==> src/rtl/ndn_pkg.sv <==
`default_nettype none
// ============================================================================
// Module   : ndn_pkg
// Purpose  : Shared constants, FSM state type and prefix-mask helper for the
//            NDN upstream producer (content store responder).
// Contents : PREFIX_W, LEN_W, BYTE_W, state_t, prefix_mask()
// Revision : 1.0 - initial release
// ============================================================================
package ndn_pkg;

  localparam int PREFIX_W = 64;
  localparam int LEN_W    = 6;
  localparam int BYTE_W   = 8;

  typedef enum logic [2:0] {
    IDLE   = 3'd0,
    LOOKUP = 3'd1,
    SEND   = 3'd2,
    NACK   = 3'd3,
    DONE   = 3'd4
  } state_t;

  // MSB-aligned mask covering the top 'len' bits of a prefix. A zero length
  // yields an all-zero mask, so a length-0 entry matches any length-0 key.
  function automatic logic [PREFIX_W-1:0] prefix_mask(input logic [LEN_W-1:0] len);
    logic [PREFIX_W-1:0] ones;
    logic [PREFIX_W-1:0] mask;
    ones = '1;
    if (len == '0) begin
      mask = '0;
    end else begin
      mask = ones << (PREFIX_W - int'(len));
    end
    return mask;
  endfunction

endpackage
`default_nettype wire

==> src/rtl/ndn_content_store.sv <==
`default_nettype none
// ============================================================================
// Module   : ndn_content_store
// Purpose  : Local content store. Holds per-entry headers (prefix, prefix
//            length, payload length), a payload RAM with a registered read
//            port, and a parallel prefix matcher with lowest-index priority.
// Ports    : clk, rst (async, active-low)
//            cfg_*        - header/payload write port, gated by cfg_en
//            key_prefix/key_len - lookup key (combinational match outputs)
//            hit, hit_*   - match flag and the winning entry's header
//            rd_en/rd_idx/rd_addr -> rd_data (one-cycle registered read)
// Revision : 1.0 - initial release
// ============================================================================
module ndn_content_store
  import ndn_pkg::*;
#(
  parameter int ENTRIES   = 4,
  parameter int MAX_BYTES = 32,
  localparam int IDX_W    = $clog2(ENTRIES),
  localparam int BA_W     = $clog2(MAX_BYTES),
  localparam int CL_W     = BA_W + 1
) (
  input  logic                clk,
  input  logic                rst,
  // configuration
  input  logic                cfg_en,
  input  logic                cfg_hdr_we,
  input  logic                cfg_byte_we,
  input  logic [IDX_W-1:0]    cfg_idx,
  input  logic [PREFIX_W-1:0] cfg_prefix,
  input  logic [LEN_W-1:0]    cfg_len,
  input  logic [CL_W-1:0]     cfg_content_len,
  input  logic [BA_W-1:0]     cfg_byte_addr,
  input  logic [BYTE_W-1:0]   cfg_byte,
  // lookup
  input  logic [PREFIX_W-1:0] key_prefix,
  input  logic [LEN_W-1:0]    key_len,
  output logic                hit,
  output logic [IDX_W-1:0]    hit_idx,
  output logic [PREFIX_W-1:0] hit_prefix,
  output logic [LEN_W-1:0]    hit_len,
  output logic [CL_W-1:0]     hit_content_len,
  // payload read
  input  logic                rd_en,
  input  logic [IDX_W-1:0]    rd_idx,
  input  logic [BA_W-1:0]     rd_addr,
  output logic [BYTE_W-1:0]   rd_data
);

  logic [PREFIX_W-1:0] hdr_prefix [ENTRIES];
  logic [LEN_W-1:0]    hdr_len    [ENTRIES];
  logic [CL_W-1:0]     hdr_clen   [ENTRIES];
  logic [BYTE_W-1:0]   mem        [ENTRIES*MAX_BYTES];
  logic [ENTRIES-1:0]  entry_hit;
  logic [PREFIX_W-1:0] key_mask;

  // Headers are reset so every entry starts invalid (content length 0).
  always_ff @(posedge clk or negedge rst) begin
    if (!rst) begin
      for (int i = 0; i < ENTRIES; i++) begin
        hdr_prefix[i] <= '0;
        hdr_len[i]    <= '0;
        hdr_clen[i]   <= '0;
      end
    end else if (cfg_en && cfg_hdr_we) begin
      hdr_prefix[cfg_idx] <= cfg_prefix;
      hdr_len[cfg_idx]    <= cfg_len;
      hdr_clen[cfg_idx]   <= cfg_content_len;
    end
  end

  // Payload RAM is deliberately not reset.
  always_ff @(posedge clk) begin
    if (cfg_en && cfg_byte_we) begin
      mem[{cfg_idx, cfg_byte_addr}] <= cfg_byte;
    end
  end

  // Registered read: the caller presents the address one cycle ahead.
  always_ff @(posedge clk or negedge rst) begin
    if (!rst) begin
      rd_data <= '0;
    end else if (rd_en) begin
      rd_data <= mem[{rd_idx, rd_addr}];
    end
  end

  assign key_mask = prefix_mask(key_len);

  generate
    for (genvar i = 0; i < ENTRIES; i++) begin : g_match
      assign entry_hit[i] = (hdr_clen[i] != '0) &&
                            (hdr_len[i] == key_len) &&
                            (((hdr_prefix[i] ^ key_prefix) & key_mask) == '0);
    end
  endgenerate

  // Scan from the top so the lowest matching index is the final assignment.
  always_comb begin
    hit_idx = '0;
    for (int i = ENTRIES - 1; i >= 0; i--) begin
      if (entry_hit[i]) begin
        hit_idx = IDX_W'(i);
      end
    end
  end

  assign hit             = |entry_hit;
  assign hit_prefix      = hdr_prefix[hit_idx];
  assign hit_len         = hdr_len[hit_idx];
  assign hit_content_len = hdr_clen[hit_idx];

endmodule
`default_nettype wire

==> src/rtl/ndn_producer.sv <==
`default_nettype none
// ============================================================================
// Module   : ndn_producer
// Purpose  : Upstream responder on the router's interest-forwarding side.
//            A forwarded interest is looked up in the local content store;
//            a hit streams the stored payload one byte per cycle, a miss
//            produces a one-cycle NACK.
// Ports    : clk, rst (async, active-low)
//            interest_prefix/len/valid - forwarded interest (level valid)
//            data_in_prefix/len, data_ready, in_data - returned content
//            nack - one-cycle miss pulse;  busy - FSM not idle
//            cfg_* - content store configuration (accepted only when idle)
// Revision : 1.0 - initial release
// ============================================================================
module ndn_producer
  import ndn_pkg::*;
#(
  parameter int ENTRIES   = 4,
  parameter int MAX_BYTES = 32,
  localparam int IDX_W    = $clog2(ENTRIES),
  localparam int BA_W     = $clog2(MAX_BYTES),
  localparam int CL_W     = BA_W + 1
) (
  input  logic                clk,
  input  logic                rst,
  input  logic [PREFIX_W-1:0] interest_prefix,
  input  logic [LEN_W-1:0]    interest_len,
  input  logic                interest_valid,
  output logic [PREFIX_W-1:0] data_in_prefix,
  output logic [LEN_W-1:0]    data_in_len,
  output logic                data_ready,
  output logic [BYTE_W-1:0]   in_data,
  output logic                nack,
  output logic                busy,
  input  logic                cfg_hdr_we,
  input  logic                cfg_byte_we,
  input  logic [IDX_W-1:0]    cfg_idx,
  input  logic [PREFIX_W-1:0] cfg_prefix,
  input  logic [LEN_W-1:0]    cfg_len,
  input  logic [CL_W-1:0]     cfg_content_len,
  input  logic [BA_W-1:0]     cfg_byte_addr,
  input  logic [BYTE_W-1:0]   cfg_byte
);

  state_t              state;
  state_t              next_state;
  logic                send_d;
  logic                nack_d;

  logic [PREFIX_W-1:0] key_prefix;
  logic [LEN_W-1:0]    key_len;
  logic [IDX_W-1:0]    send_idx;
  logic [CL_W-1:0]     send_len;
  logic [CL_W-1:0]     cnt;
  logic [CL_W-1:0]     cnt_inc;
  logic                last_byte;

  logic                hit;
  logic [IDX_W-1:0]    hit_idx;
  logic [PREFIX_W-1:0] hit_prefix;
  logic [LEN_W-1:0]    hit_len;
  logic [CL_W-1:0]     hit_content_len;

  logic                cfg_en;
  logic                rd_en;
  logic [IDX_W-1:0]    rd_idx;
  logic [BA_W-1:0]     rd_addr;

  assign busy      = (state != IDLE);
  assign cfg_en    = (state == IDLE);
  assign cnt_inc   = cnt + CL_W'(1);
  assign last_byte = (cnt == send_len - CL_W'(1));

  // The RAM read is issued one cycle ahead of presentation: during LOOKUP
  // it fetches byte 0 of the matching entry, during SEND it fetches the byte
  // after the one currently on in_data. The final SEND cycle's fetch (whose
  // address may wrap) is never presented.
  assign rd_en   = (state == LOOKUP) || (state == SEND);
  assign rd_idx  = (state == LOOKUP) ? hit_idx : send_idx;
  assign rd_addr = (state == LOOKUP) ? '0 : cnt_inc[BA_W-1:0];

  ndn_content_store #(
    .ENTRIES   (ENTRIES),
    .MAX_BYTES (MAX_BYTES)
  ) u_store (
    .clk             (clk),
    .rst             (rst),
    .cfg_en          (cfg_en),
    .cfg_hdr_we      (cfg_hdr_we),
    .cfg_byte_we     (cfg_byte_we),
    .cfg_idx         (cfg_idx),
    .cfg_prefix      (cfg_prefix),
    .cfg_len         (cfg_len),
    .cfg_content_len (cfg_content_len),
    .cfg_byte_addr   (cfg_byte_addr),
    .cfg_byte        (cfg_byte),
    .key_prefix      (key_prefix),
    .key_len         (key_len),
    .hit             (hit),
    .hit_idx         (hit_idx),
    .hit_prefix      (hit_prefix),
    .hit_len         (hit_len),
    .hit_content_len (hit_content_len),
    .rd_en           (rd_en),
    .rd_idx          (rd_idx),
    .rd_addr         (rd_addr),
    .rd_data         (in_data)
  );

  always_ff @(posedge clk or negedge rst) begin
    if (!rst) begin
      state <= IDLE;
    end else begin
      state <= next_state;
    end
  end

  always_comb begin
    next_state = state;
    send_d     = 1'b0;
    nack_d     = 1'b0;
    case (state)
      IDLE:    if (interest_valid) next_state = LOOKUP;
      LOOKUP:  next_state = hit ? SEND : NACK;
      SEND:    if (last_byte) next_state = DONE;
      NACK:    next_state = DONE;
      // A held interest parks here until the router drops it, so the same
      // request is never answered twice.
      DONE:    if (!interest_valid) next_state = IDLE;
      default: next_state = IDLE;
    endcase
    send_d = (next_state == SEND);
    nack_d = (next_state == NACK);
  end

  always_ff @(posedge clk or negedge rst) begin
    if (!rst) begin
      key_prefix     <= '0;
      key_len        <= '0;
      send_idx       <= '0;
      send_len       <= '0;
      cnt            <= '0;
      data_in_prefix <= '0;
      data_in_len    <= '0;
      data_ready     <= 1'b0;
      nack           <= 1'b0;
    end else begin
      if ((state == IDLE) && interest_valid) begin
        key_prefix <= interest_prefix;
        key_len    <= interest_len;
      end
      if (state == LOOKUP) begin
        cnt <= '0;
        if (hit) begin
          send_idx       <= hit_idx;
          send_len       <= hit_content_len;
          data_in_prefix <= hit_prefix;
          data_in_len    <= hit_len;
        end
      end else if (state == SEND) begin
        cnt <= cnt_inc;
      end
      data_ready <= send_d;
      nack       <= nack_d;
    end
  end

endmodule
`default_nettype wire
==> config.mk <==
export PLATFORM = ihp-sg13g2
export DESIGN_NAME = ndn_producer
export DESIGN_NICKNAME = d
export VERILOG_FILES = /design/src/rtl/ndn_pkg.sv /design/src/rtl/ndn_content_store.sv /design/src/rtl/ndn_producer.sv
export SDC_FILE = /design/constraint.sdc
export NUM_CORES = 2
export LEC_CHECK = 0
export ABC_CLOCK_PERIOD_IN_PS = 2600
export BUFFER_PORTS_ARGS = -buffer_cell sg13g2_buf_2
export CORE_ASPECT_RATIO = 0.7
export CORE_MARGIN = 24
export CORE_UTILIZATION = 25
export CTS_BUF_LIST = sg13g2_buf_2
export CTS_CLUSTER_DIAMETER = 50
export DETAILED_ROUTE_END_ITERATION = 6
export PLACE_DENSITY_LB_ADDON = 0.3
export SLEW_MARGIN = 20
export SYNTH_ARGS = -nofsm -noshare
export SYNTH_HDL_FRONTEND = slang
export SYNTH_HIERARCHICAL = 1
export SYNTH_SLANG_ARGS = --single-unit
==> constraint.sdc <==
create_clock -name clk -period 2.6 [get_ports clk]
set_input_delay 0.13 -clock clk [delete_from_list [all_inputs] [get_ports clk]]
set_output_delay 0.13 -clock clk [all_outputs]
set_load 0.01 [all_outputs]
==> ihp-sg13g2_excerpts/config.mk <==
# Some lines of ihp-sg13g2/config.mk
# A value set with ?= is a default, which the design's own settings replace.
export DONT_USE_CELLS += \
sg13g2_lgcp_1 \
sg13g2_sighold \
sg13g2_slgcp_1 \
sg13g2_dfrbp_2
export IO_PLACER_V ?= Metal2
export IO_PLACER_H ?= Metal3
export CORE_MARGIN ?= 17.5
export PLACE_DENSITY ?= 0.65
export MIN_ROUTING_LAYER    ?= Metal2
export MAX_ROUTING_LAYER    ?= Metal5
==> ihp-sg13g2_excerpts/tech.lef <==
# Some lines of ihp-sg13g2/lef/sg13g2_tech.lef
LAYER Metal2
  TYPE ROUTING ;
  DIRECTION VERTICAL ;
  PITCH 0.48 ;
  WIDTH 0.20 ;
END Metal2
LAYER Metal3
  TYPE ROUTING ;
  DIRECTION HORIZONTAL ;
  PITCH 0.42 ;
  WIDTH 0.20 ;
END Metal3
LAYER Metal4
  TYPE ROUTING ;
  DIRECTION VERTICAL ;
  PITCH 0.48 ;
  WIDTH 0.20 ;
END Metal4
LAYER Metal5
  TYPE ROUTING ;
  DIRECTION HORIZONTAL ;
  PITCH 0.42 ;
  WIDTH 0.20 ;
END Metal5
# Some lines of ihp-sg13g2/lef/sg13g2_stdcell.lef
SITE CoreSite
  CLASS CORE ;
  SIZE 0.48 BY 3.78 ;
END CoreSite
==> ihp-sg13g2_excerpts/setRC.tcl <==
# Some lines of ihp-sg13g2/setRC.tcl
# Resistance in kohm and capacitance in pF, per um of wire. Final timing uses extracted values instead.
set_layer_rc -layer Metal2 -resistance 2.53519E-03 -capacitance 1.69121E-04
set_layer_rc -layer Metal3 -resistance 1.54329E-03 -capacitance 1.82832E-04
set_layer_rc -layer Metal4 -resistance 6.31424E-04 -capacitance 1.66454E-04
set_layer_rc -layer Metal5 -resistance 6.84051E-04 -capacitance 8.57431E-05
set_wire_rc -signal -resistance 2.07259E-03 -capacitance 1.73072E-04
set_wire_rc -clock -resistance 2.48603E-03 -capacitance 1.44812E-04
==> ihp-sg13g2_excerpts/cells.lib <==
/* Excerpt of the cell library that the flow read, with its values unchanged. Cells: for some kinds
   of gate, the type with the most total area after synthesis. It also covers part of the worst
   setup path after synthesis. Delay tables are given for some arcs of that path, cut to the rows
   and columns near its slews and loads. Further tables are examples, with their first few index
   points only. Everything else is left out. */
/* ihp-sg13g2/lib/sg13g2_stdcell_typ_1p20V_25C.lib */
library (sg13g2_stdcell_typ_1p20V_25C) {
  delay_model : table_lookup;
  capacitive_load_unit (1,pf);
  leakage_power_unit : "1pW";
  time_unit : "1ns";
  voltage_unit : "1V";
  input_threshold_pct_fall : 50;
  input_threshold_pct_rise : 50;
  nom_temperature : 25;
  nom_voltage : 1.2;
  output_threshold_pct_fall : 50;
  output_threshold_pct_rise : 50;
  slew_lower_threshold_pct_fall : 20;
  slew_lower_threshold_pct_rise : 20;
  slew_upper_threshold_pct_fall : 80;
  slew_upper_threshold_pct_rise : 80;
  operating_conditions (sg13g2_stdcell_typ_1p20V_25C) {
    process : 1;
    temperature : 25;
    voltage : 1.2;
  }
  power_lut_template (POWER_7x7ds1) {
    variable_1 : input_transition_time;
    variable_2 : total_output_net_capacitance;
  }
  lu_table_template (TIMING_DELAY_7x7ds1) {
    variable_1 : input_net_transition;
    variable_2 : total_output_net_capacitance;
  }
  power_lut_template (passive_POWER_7x1ds1) {
    variable_1 : input_transition_time;
  }
  cell (sg13g2_a21oi_1) {
    area : 9.072;
    pin (Y) {
      direction : "output";
      function : "!((A1*A2)+B1)";
      timing () {
        related_pin : "A2";
        timing_sense : negative_unate;
        timing_type : combinational;
        cell_rise (TIMING_DELAY_7x7ds1) {
          index_1 ("0.0186, 0.0966, 0.174");
          index_2 ("0.001, 0.0234");
          values ( \
            "0.0549455, 0.186451", \
            "0.0831245, 0.219637", \
            "0.100136, 0.247476" \
          );
        }
      }
    }
    pin (A1) {
      direction : "input";
      capacitance : 0.00301392;
      rise_capacitance : 0.00298592;
      fall_capacitance : 0.00304192;
    }
    pin (A2) {
      direction : "input";
      capacitance : 0.00304949;
      rise_capacitance : 0.00309582;
      fall_capacitance : 0.00300316;
    }
    pin (B1) {
      direction : "input";
      capacitance : 0.00287829;
      rise_capacitance : 0.0029488;
      fall_capacitance : 0.00280779;
    }
  }
  cell (sg13g2_buf_1) {
    area : 7.2576;
    cell_leakage_power : 110.317;
    pin (X) {
      direction : "output";
      function : "A";
      timing () {
        related_pin : "A";
        timing_sense : positive_unate;
        timing_type : combinational;
        cell_fall (TIMING_DELAY_7x7ds1) {
          index_1 ("0.0186, 0.0966, 0.174");
          index_2 ("0.0234, 0.039");
          values ( \
            "0.107891, 0.142774", \
            "0.142136, 0.177085", \
            "0.163464, 0.198522" \
          );
        }
      }
    }
    pin (A) {
      direction : "input";
      capacitance : 0.00226339;
      rise_capacitance : 0.00229273;
      fall_capacitance : 0.00223405;
    }
  }
  cell (sg13g2_dfrbpq_1) {
    area : 48.9888;
    cell_leakage_power : 510.516;
    pin (Q) {
      direction : "output";
      function : "IQ";
    }
    pin (CLK) {
      direction : "input";
      capacitance : 0.00276968;
      rise_capacitance : 0.00296935;
      fall_capacitance : 0.00253673;
      internal_power () {
        rise_power (passive_POWER_7x1ds1) {
          index_1 ("0.0186, 0.0966, 0.174");
          values ( \
            "0.0110468, 0.0106605, 0.0106869" \
          );
        }
      }
    }
    pin (D) {
      direction : "input";
      capacitance : 0.00141962;
      rise_capacitance : 0.00140953;
      fall_capacitance : 0.00142972;
    }
    pin (RESET_B) {
      direction : "input";
      capacitance : 0.00508666;
      rise_capacitance : 0.00509659;
      fall_capacitance : 0.00507838;
    }
    ff (IQ,IQN) {
      clear : "RESET_B'";
      clocked_on : "CLK";
      next_state : "D";
    }
  }
  cell (sg13g2_mux2_1) {
    area : 18.144;
    cell_leakage_power : 246.339;
    pin (X) {
      direction : "output";
      function : "(!S*A0)+(S*A1)";
      internal_power () {
        related_pin : "S";
        rise_power (POWER_7x7ds1) {
          index_1 ("0.0186, 0.0966");
          index_2 ("0.001, 0.0234");
          values ( \
            "0.00907677, 0.00945737", \
            "0.00898543, 0.00934673" \
          );
        }
      }
    }
    pin (A0) {
      direction : "input";
      capacitance : 0.00278055;
      rise_capacitance : 0.00282301;
      fall_capacitance : 0.00273808;
    }
    pin (A1) {
      direction : "input";
      capacitance : 0.00288461;
      rise_capacitance : 0.0029269;
      fall_capacitance : 0.00284232;
    }
    pin (S) {
      direction : "input";
      capacitance : 0.00505031;
      rise_capacitance : 0.00509659;
      fall_capacitance : 0.00500403;
    }
  }
  cell (sg13g2_nand4_1) {
    area : 10.8864;
    pin (Y) {
      direction : "output";
      function : "!(A*B*C*D)";
      timing () {
        related_pin : "D";
        timing_sense : negative_unate;
        timing_type : combinational;
        cell_fall (TIMING_DELAY_7x7ds1) {
          index_1 ("0.0966, 0.174, 0.3294");
          index_2 ("0.001, 0.0234, 0.039");
          values ( \
            "0.108794, 0.289985, 0.412895", \
            "0.1265, 0.313436, 0.436884", \
            "0.15249, 0.354015, 0.480567" \
          );
        }
      }
    }
    pin (A) {
      direction : "input";
      capacitance : 0.00287103;
      rise_capacitance : 0.00290247;
      fall_capacitance : 0.00283958;
    }
    pin (B) {
      direction : "input";
      capacitance : 0.00301034;
      rise_capacitance : 0.00310698;
      fall_capacitance : 0.00291369;
    }
    pin (C) {
      direction : "input";
      capacitance : 0.00302907;
      rise_capacitance : 0.00313842;
      fall_capacitance : 0.00291972;
    }
    pin (D) {
      direction : "input";
      capacitance : 0.00299934;
      rise_capacitance : 0.00312127;
      fall_capacitance : 0.00287742;
    }
  }
  cell (sg13g2_nor4_2) {
    area : 21.7728;
    pin (Y) {
      direction : "output";
      function : "!(A+B+C+D)";
      timing () {
        related_pin : "D";
        timing_sense : negative_unate;
        timing_type : combinational;
        cell_rise (TIMING_DELAY_7x7ds1) {
          index_1 ("0.0186, 0.0966");
          index_2 ("0.001, 0.0468");
          values ( \
            "0.0622659, 0.339914", \
            "0.0865372, 0.365531" \
          );
        }
      }
    }
    pin (A) {
      direction : "input";
      capacitance : 0.00575888;
      rise_capacitance : 0.00569235;
      fall_capacitance : 0.0058254;
    }
    pin (B) {
      direction : "input";
      capacitance : 0.00571716;
      rise_capacitance : 0.00569981;
      fall_capacitance : 0.0057345;
    }
    pin (C) {
      direction : "input";
      capacitance : 0.00567206;
      rise_capacitance : 0.00570015;
      fall_capacitance : 0.00564397;
    }
    pin (D) {
      direction : "input";
      capacitance : 0.00553397;
      rise_capacitance : 0.00571868;
      fall_capacitance : 0.00534926;
    }
  }
  cell (sg13g2_o21ai_1) {
    area : 9.072;
    cell_leakage_power : 126.64;
    pin (Y) {
      direction : "output";
      function : "!((A1+A2)*B1)";
      timing () {
        related_pin : "A1";
        timing_sense : negative_unate;
        timing_type : combinational;
        cell_rise (TIMING_DELAY_7x7ds1) {
          index_1 ("0.0186, 0.0966, 0.174");
          index_2 ("0.001, 0.0234, 0.039");
          values ( \
            "0.0668415, 0.223627, 0.330984", \
            "0.0953483, 0.256032, 0.363672", \
            "0.113884, 0.283765, 0.391799" \
          );
        }
      }
    }
    pin (A1) {
      direction : "input";
      capacitance : 0.00337155;
      rise_capacitance : 0.00346418;
      fall_capacitance : 0.00327892;
    }
    pin (A2) {
      direction : "input";
      capacitance : 0.0033406;
      rise_capacitance : 0.00352754;
      fall_capacitance : 0.00315366;
    }
    pin (B1) {
      direction : "input";
      capacitance : 0.00320963;
      rise_capacitance : 0.00329962;
      fall_capacitance : 0.00311964;
    }
  }
  cell (sg13g2_xor2_1) {
    area : 14.5152;
    cell_leakage_power : 184.817;
    pin (X) {
      direction : "output";
      function : "(A^B)";
    }
    pin (A) {
      direction : "input";
      capacitance : 0.00574527;
      rise_capacitance : 0.00581365;
      fall_capacitance : 0.00567688;
    }
    pin (B) {
      direction : "input";
      capacitance : 0.00513561;
      rise_capacitance : 0.00521677;
      fall_capacitance : 0.00505445;
    }
  }
}
-- The excerpt's cells in the synthesized netlist
- cells by type (cell ; number ; area of all instances (µm²)):
    dfrbpq_1 ; 1495 ; 73238.3
    mux2_1 ; 1337 ; 24258.5
    buf_1 ; 465 ; 3374.8
    xor2_1 ; 194 ; 2815.9
    o21ai_1 ; 285 ; 2585.5
    a21oi_1 ; 60 ; 544.3
    nand4_1 ; 30 ; 326.6
    nor4_2 ; 10 ; 217.7
    types not in the excerpt (32) ; 1563 ; 25295.5
    total ; 5439 ; 132657.1

-- Cell delays on the worst setup path before layout
Ideal clock, no wire load.
- path kind: register to register
- clock arrival at the launching flip-flop: 0.0000 ns
- arc by arc (cell ; arc ; transitions ; input slew (ns) ; load (pF) ; cell delay (ns) ; output arrival (ns)):
    dfrbpq_1 ; CLK -> Q ; rise -> fall ; 0.0000 ; 0.0196 ; 0.1908 ; 0.1908
    buf_16 ; A -> X ; fall -> fall ; 0.0678 ; 0.0543 ; 0.0961 ; 0.2869
    nor4_2 ; A -> Y ; fall -> rise ; 0.0276 ; 0.0087 ; 0.1604 ; 0.4474
    buf_8 ; A -> X ; rise -> rise ; 0.1354 ; 0.0185 ; 0.1131 ; 0.5604
    nor2_1 ; B -> Y ; rise -> fall ; 0.0284 ; 0.0112 ; 0.0496 ; 0.6100
    a221oi_1 ; A1 -> Y ; fall -> rise ; 0.0520 ; 0.0031 ; 0.1380 ; 0.7480
    nand4_1 ; D -> Y ; rise -> fall ; 0.1090 ; 0.0026 ; 0.1244 ; 0.8725
    or4_1 ; A -> X ; fall -> fall ; 0.0724 ; 0.0054 ; 0.2213 ; 1.0938
    nor4_2 ; D -> Y ; fall -> rise ; 0.0496 ; 0.0087 ; 0.1187 ; 1.2125
    buf_8 ; A -> X ; rise -> rise ; 0.1406 ; 0.0393 ; 0.1231 ; 1.3356
    buf_8 ; A -> X ; rise -> rise ; 0.0381 ; 0.0293 ; 0.0764 ; 1.4121
    buf_2 ; A -> X ; rise -> rise ; 0.0289 ; 0.0298 ; 0.1052 ; 1.5173
    inv_1 ; A -> Y ; rise -> fall ; 0.0712 ; 0.0057 ; 0.0479 ; 1.5652
    nand2_1 ; B -> Y ; fall -> rise ; 0.0338 ; 0.0030 ; 0.0375 ; 1.6027
    nor2_1 ; B -> Y ; rise -> fall ; 0.0300 ; 0.0055 ; 0.0361 ; 1.6388
    mux2_1 ; A0 -> X ; fall -> fall ; 0.0298 ; 0.0022 ; 0.1058 ; 1.7447
    buf_1 ; A -> X ; fall -> fall ; 0.0333 ; 0.0299 ; 0.1288 ; 1.8735
    buf_1 ; A -> X ; fall -> fall ; 0.0992 ; 0.0318 ; 0.1617 ; 2.0352
    o21ai_1 ; A1 -> Y ; fall -> rise ; 0.1054 ; 0.0031 ; 0.1126 ; 2.1478
    a21oi_1 ; A2 -> Y ; rise -> fall ; 0.0767 ; 0.0030 ; 0.0742 ; 2.2220
    a21oi_1 ; A2 -> Y ; fall -> rise ; 0.0666 ; 0.0014 ; 0.0748 ; 2.2968
- data arrival time: 2.2968 ns
- data required time: 2.4768 ns
- slack: 0.1800 ns

==> impl_results.md <==
* Post-route DRC violation count at 0
* H-tree depth at 6
* Post-route antenna net violation count at 0
* Post-DP HPWL at 268,000 um
* Wire length per cell at 43.0 um
* CP Data Arrival Time at 3.73 ns
* Total grt overflow at 0
* Final Slew Violations at 0
* Total Wirelength at around 350,000 um
* Clock transition at path regs at around 0.090 ns
* Fin nets at 8,118
* Root Driver: buf_2
* Hold Crit Endpoint: u_store/hdr_prefix[76]
* GRT Resource Usage Total at 0.0715
* N_diodes at 0
* Drt first pass iters at 5
* Drt via density at 6.09
* Setup tns final at -27.07 ns
* Max_cap viols at 0
* Tot Pwr at 75.9 mW
* Starting Density at 0.252
* Most frequent cells in the layout: dfrbpq_1 (1,490), mux2_1 (1,336), tiehi (1,024)
* CP dominant cell by count: buf_2
* Initial antenna violation count at 3
* R2R Setup Slk at -0.37 ns
* CTS tree: done
* CP Max Fanout at 8
* Num CTS Buffers at 325
* Core Footprint at approximately 530,000 sq um
* Vias in the first global route at about 55k
* Fin crit period at 2.97 ns
* First-pass GRT wire length at 484,000 um
* Worst skew pair latency at 0.95 ns
* Worst Max-Slew Pin Slew at between 0.6 and 0.7 ns
* Reg-to-Reg Start: key_len[0]
* Setup-failing EPs final at 87
* Die area at 604,000 sq um
* Hold WC Path Type: primary input to register
* Reg2Reg Depth at 19
* Syn_area_per_cell at 24.4 sq um
* Fin crit share at 1.14
* Ports at 247
* Clock sinks at approximately 1.5k
* Max Fclk at 336 MHz
* Final hold violation count at 0
* GR Layer Usage Metal3 at 0.141
* Max-fanout violation count at 0
* Clock Path Buffers at 4
* Worst hold path cell count at 8
* CP Cell Sequence: buf_8, buf_2, o21ai_1, buf_2, a21oi_2, o21ai_1, nand4_1, or4_1, nor4_2, buf_2, buf_2, buf_2, nor2b_2, buf_8, buf_1, a221oi_1, o21ai_1, buf_4, mux2_1
* Die W at 918 um
* Worst Setup End Kind: register
* GPL Wtd Cong at 0.570
* Failing checks: negative setup slack
* Worst EP required at 3.36 ns
* Layout Skew at 0.101 ns
* Share of cells above drive strength 1 at 0.145
* Area grow syn2layout at 20.5%
* Die height at 657 um
* Busiest layer in global routing: Metal3
* DR vias at 49.4k
* Slowest-stage cell, CP: or4_1
* Synthesized instance count at 5,437
* Maximum vdd drop at 12.7 mV
* Tapcell count at 0
* RSZ-0062 raised after global routing: true
* Global Route Metal4 Usage at 0.000756
* Outcome: finished with violations
* Mapped Area at 133,000 sq um
* Worst flop-to-flop path endpoint: data_in_prefix[46]
* Largest net degree at the start of global routing at 9
* Crit start category: register
* Hold path start: cfg_hdr_we
* First DRT Iteration DRCs at 2,269
* Pwr dens at between 400 and 500 nW/um^2
* Row cnt at 160
* GR Util Metal2 at 0.140
* Critical Path Max Stage Delay at ~0.30 ns
* Max-slew headroom at 0.753
* YS warnings at 4
* P_leak at 23,800 nW
* IO Port Bufs at 245
* Worst setup margin at -0.373 ns
* Kind of critical path: register to register
* Commonest non-fill, non-tap cell in the layout: dfrbpq_1
[area by class of cell]
cell class	count	area [sq um]
clock buffers	329	2980
clock inverters	157	1390
fillers	33760	367000
inverters	162	902
multi-input cells	3158	52400
flip-flops and latches	1494	73200
tie cells	1024	7430
repair buffers	1787	21500
[worst max-delay path by stage]
stage | startpoint | endpoint | depth (start not counted)
6_report | key_len[0] | data_in_prefix[46] | 19
3_5_place_dp | key_len[0] | u_store/rd_data[5] | 19
2_1_floorplan | key_len[2] | u_store/rd_data[5] | 20
4_1_cts | key_len[1] | u_store/rd_data[5] | 19
5_1_grt | key_len[1] | data_in_prefix[46] | 18
3_3_place_gp | key_len[5] | u_store/rd_data[5] | 19
[flip-flops by register name, summed over array words and instances (netlist names)]
| register | count |
|---|---|
| state | 3 |
| u_store/hdr_len | 24 |
| cnt | 6 |
| data_ready | 1 |
| key_prefix | 63 |
| send_idx | 2 |
| nack | 1 |
| u_store/hdr_prefix | 256 |
| data_in_prefix | 64 |
| key_len | 6 |
| u_store/hdr_clen | 24 |
| u_store/mem | 1024 |
| data_in_len | 6 |
| send_len | 6 |
| u_store/rd_data | 8 |
[what timing repair did]
item / CTS / global route
endpoints found under the setup margin: 87 / 93
hold buffers: 401 / 79
endpoints found under the hold margin: 1540 / 239
pin swaps: 33 / 58
setup buffers: 47 / 30
gates resized for setup: 101 / 46
[per-stage QoR]
stage | setup WS (ns) | hold WS, ns | area (sq um) | std cells | utilization
6_report | -0.373 | 0.234 | 160000 | 8111 | 0.304
5_1_grt | -0.463 | 0.00357 | 160000 | 8111 | 0.304
4_1_cts | -0.344 | 0.00294 | 158000 | 8008 | 0.300
3_5_place_dp | -0.459 | 0.300 | 146000 | 7081 | 0.277
3_3_place_gp | -0.496 | 0.298 | 146000 | 7081 | 0.277
2_1_floorplan | 0.180 | 0.226 | 140000 | 6460 | -
[power breakdown]
part	switching, mW	total, mW	internal (mW)
Combinational	12.4	27.3	14.9
Clock	6.39	9.38	2.96
Sequential	2.60	39.2	36.6
[metal layers]
| layer | share of wire | wire length (um) |
|---|---|---|
| Metal2 | 0.44 | 154000 |
| Metal3 | 0.53 | 185000 |
| Metal5 | 0.013 | 4640 |
| Metal4 | 0.014 | 5050 |
[critical path: cells and delay by family, from the launching register on]
kind / cells / cell delay, ns
and+or+nand+nor: 4 / 0.81
muxes: 1 / 0.11
AOI/OAI and AO/OA: 5 / 0.65
DFF: 1 / 0.23
buffers and inverters: 9 / 1.01
(Power assumes the default switching activity.)
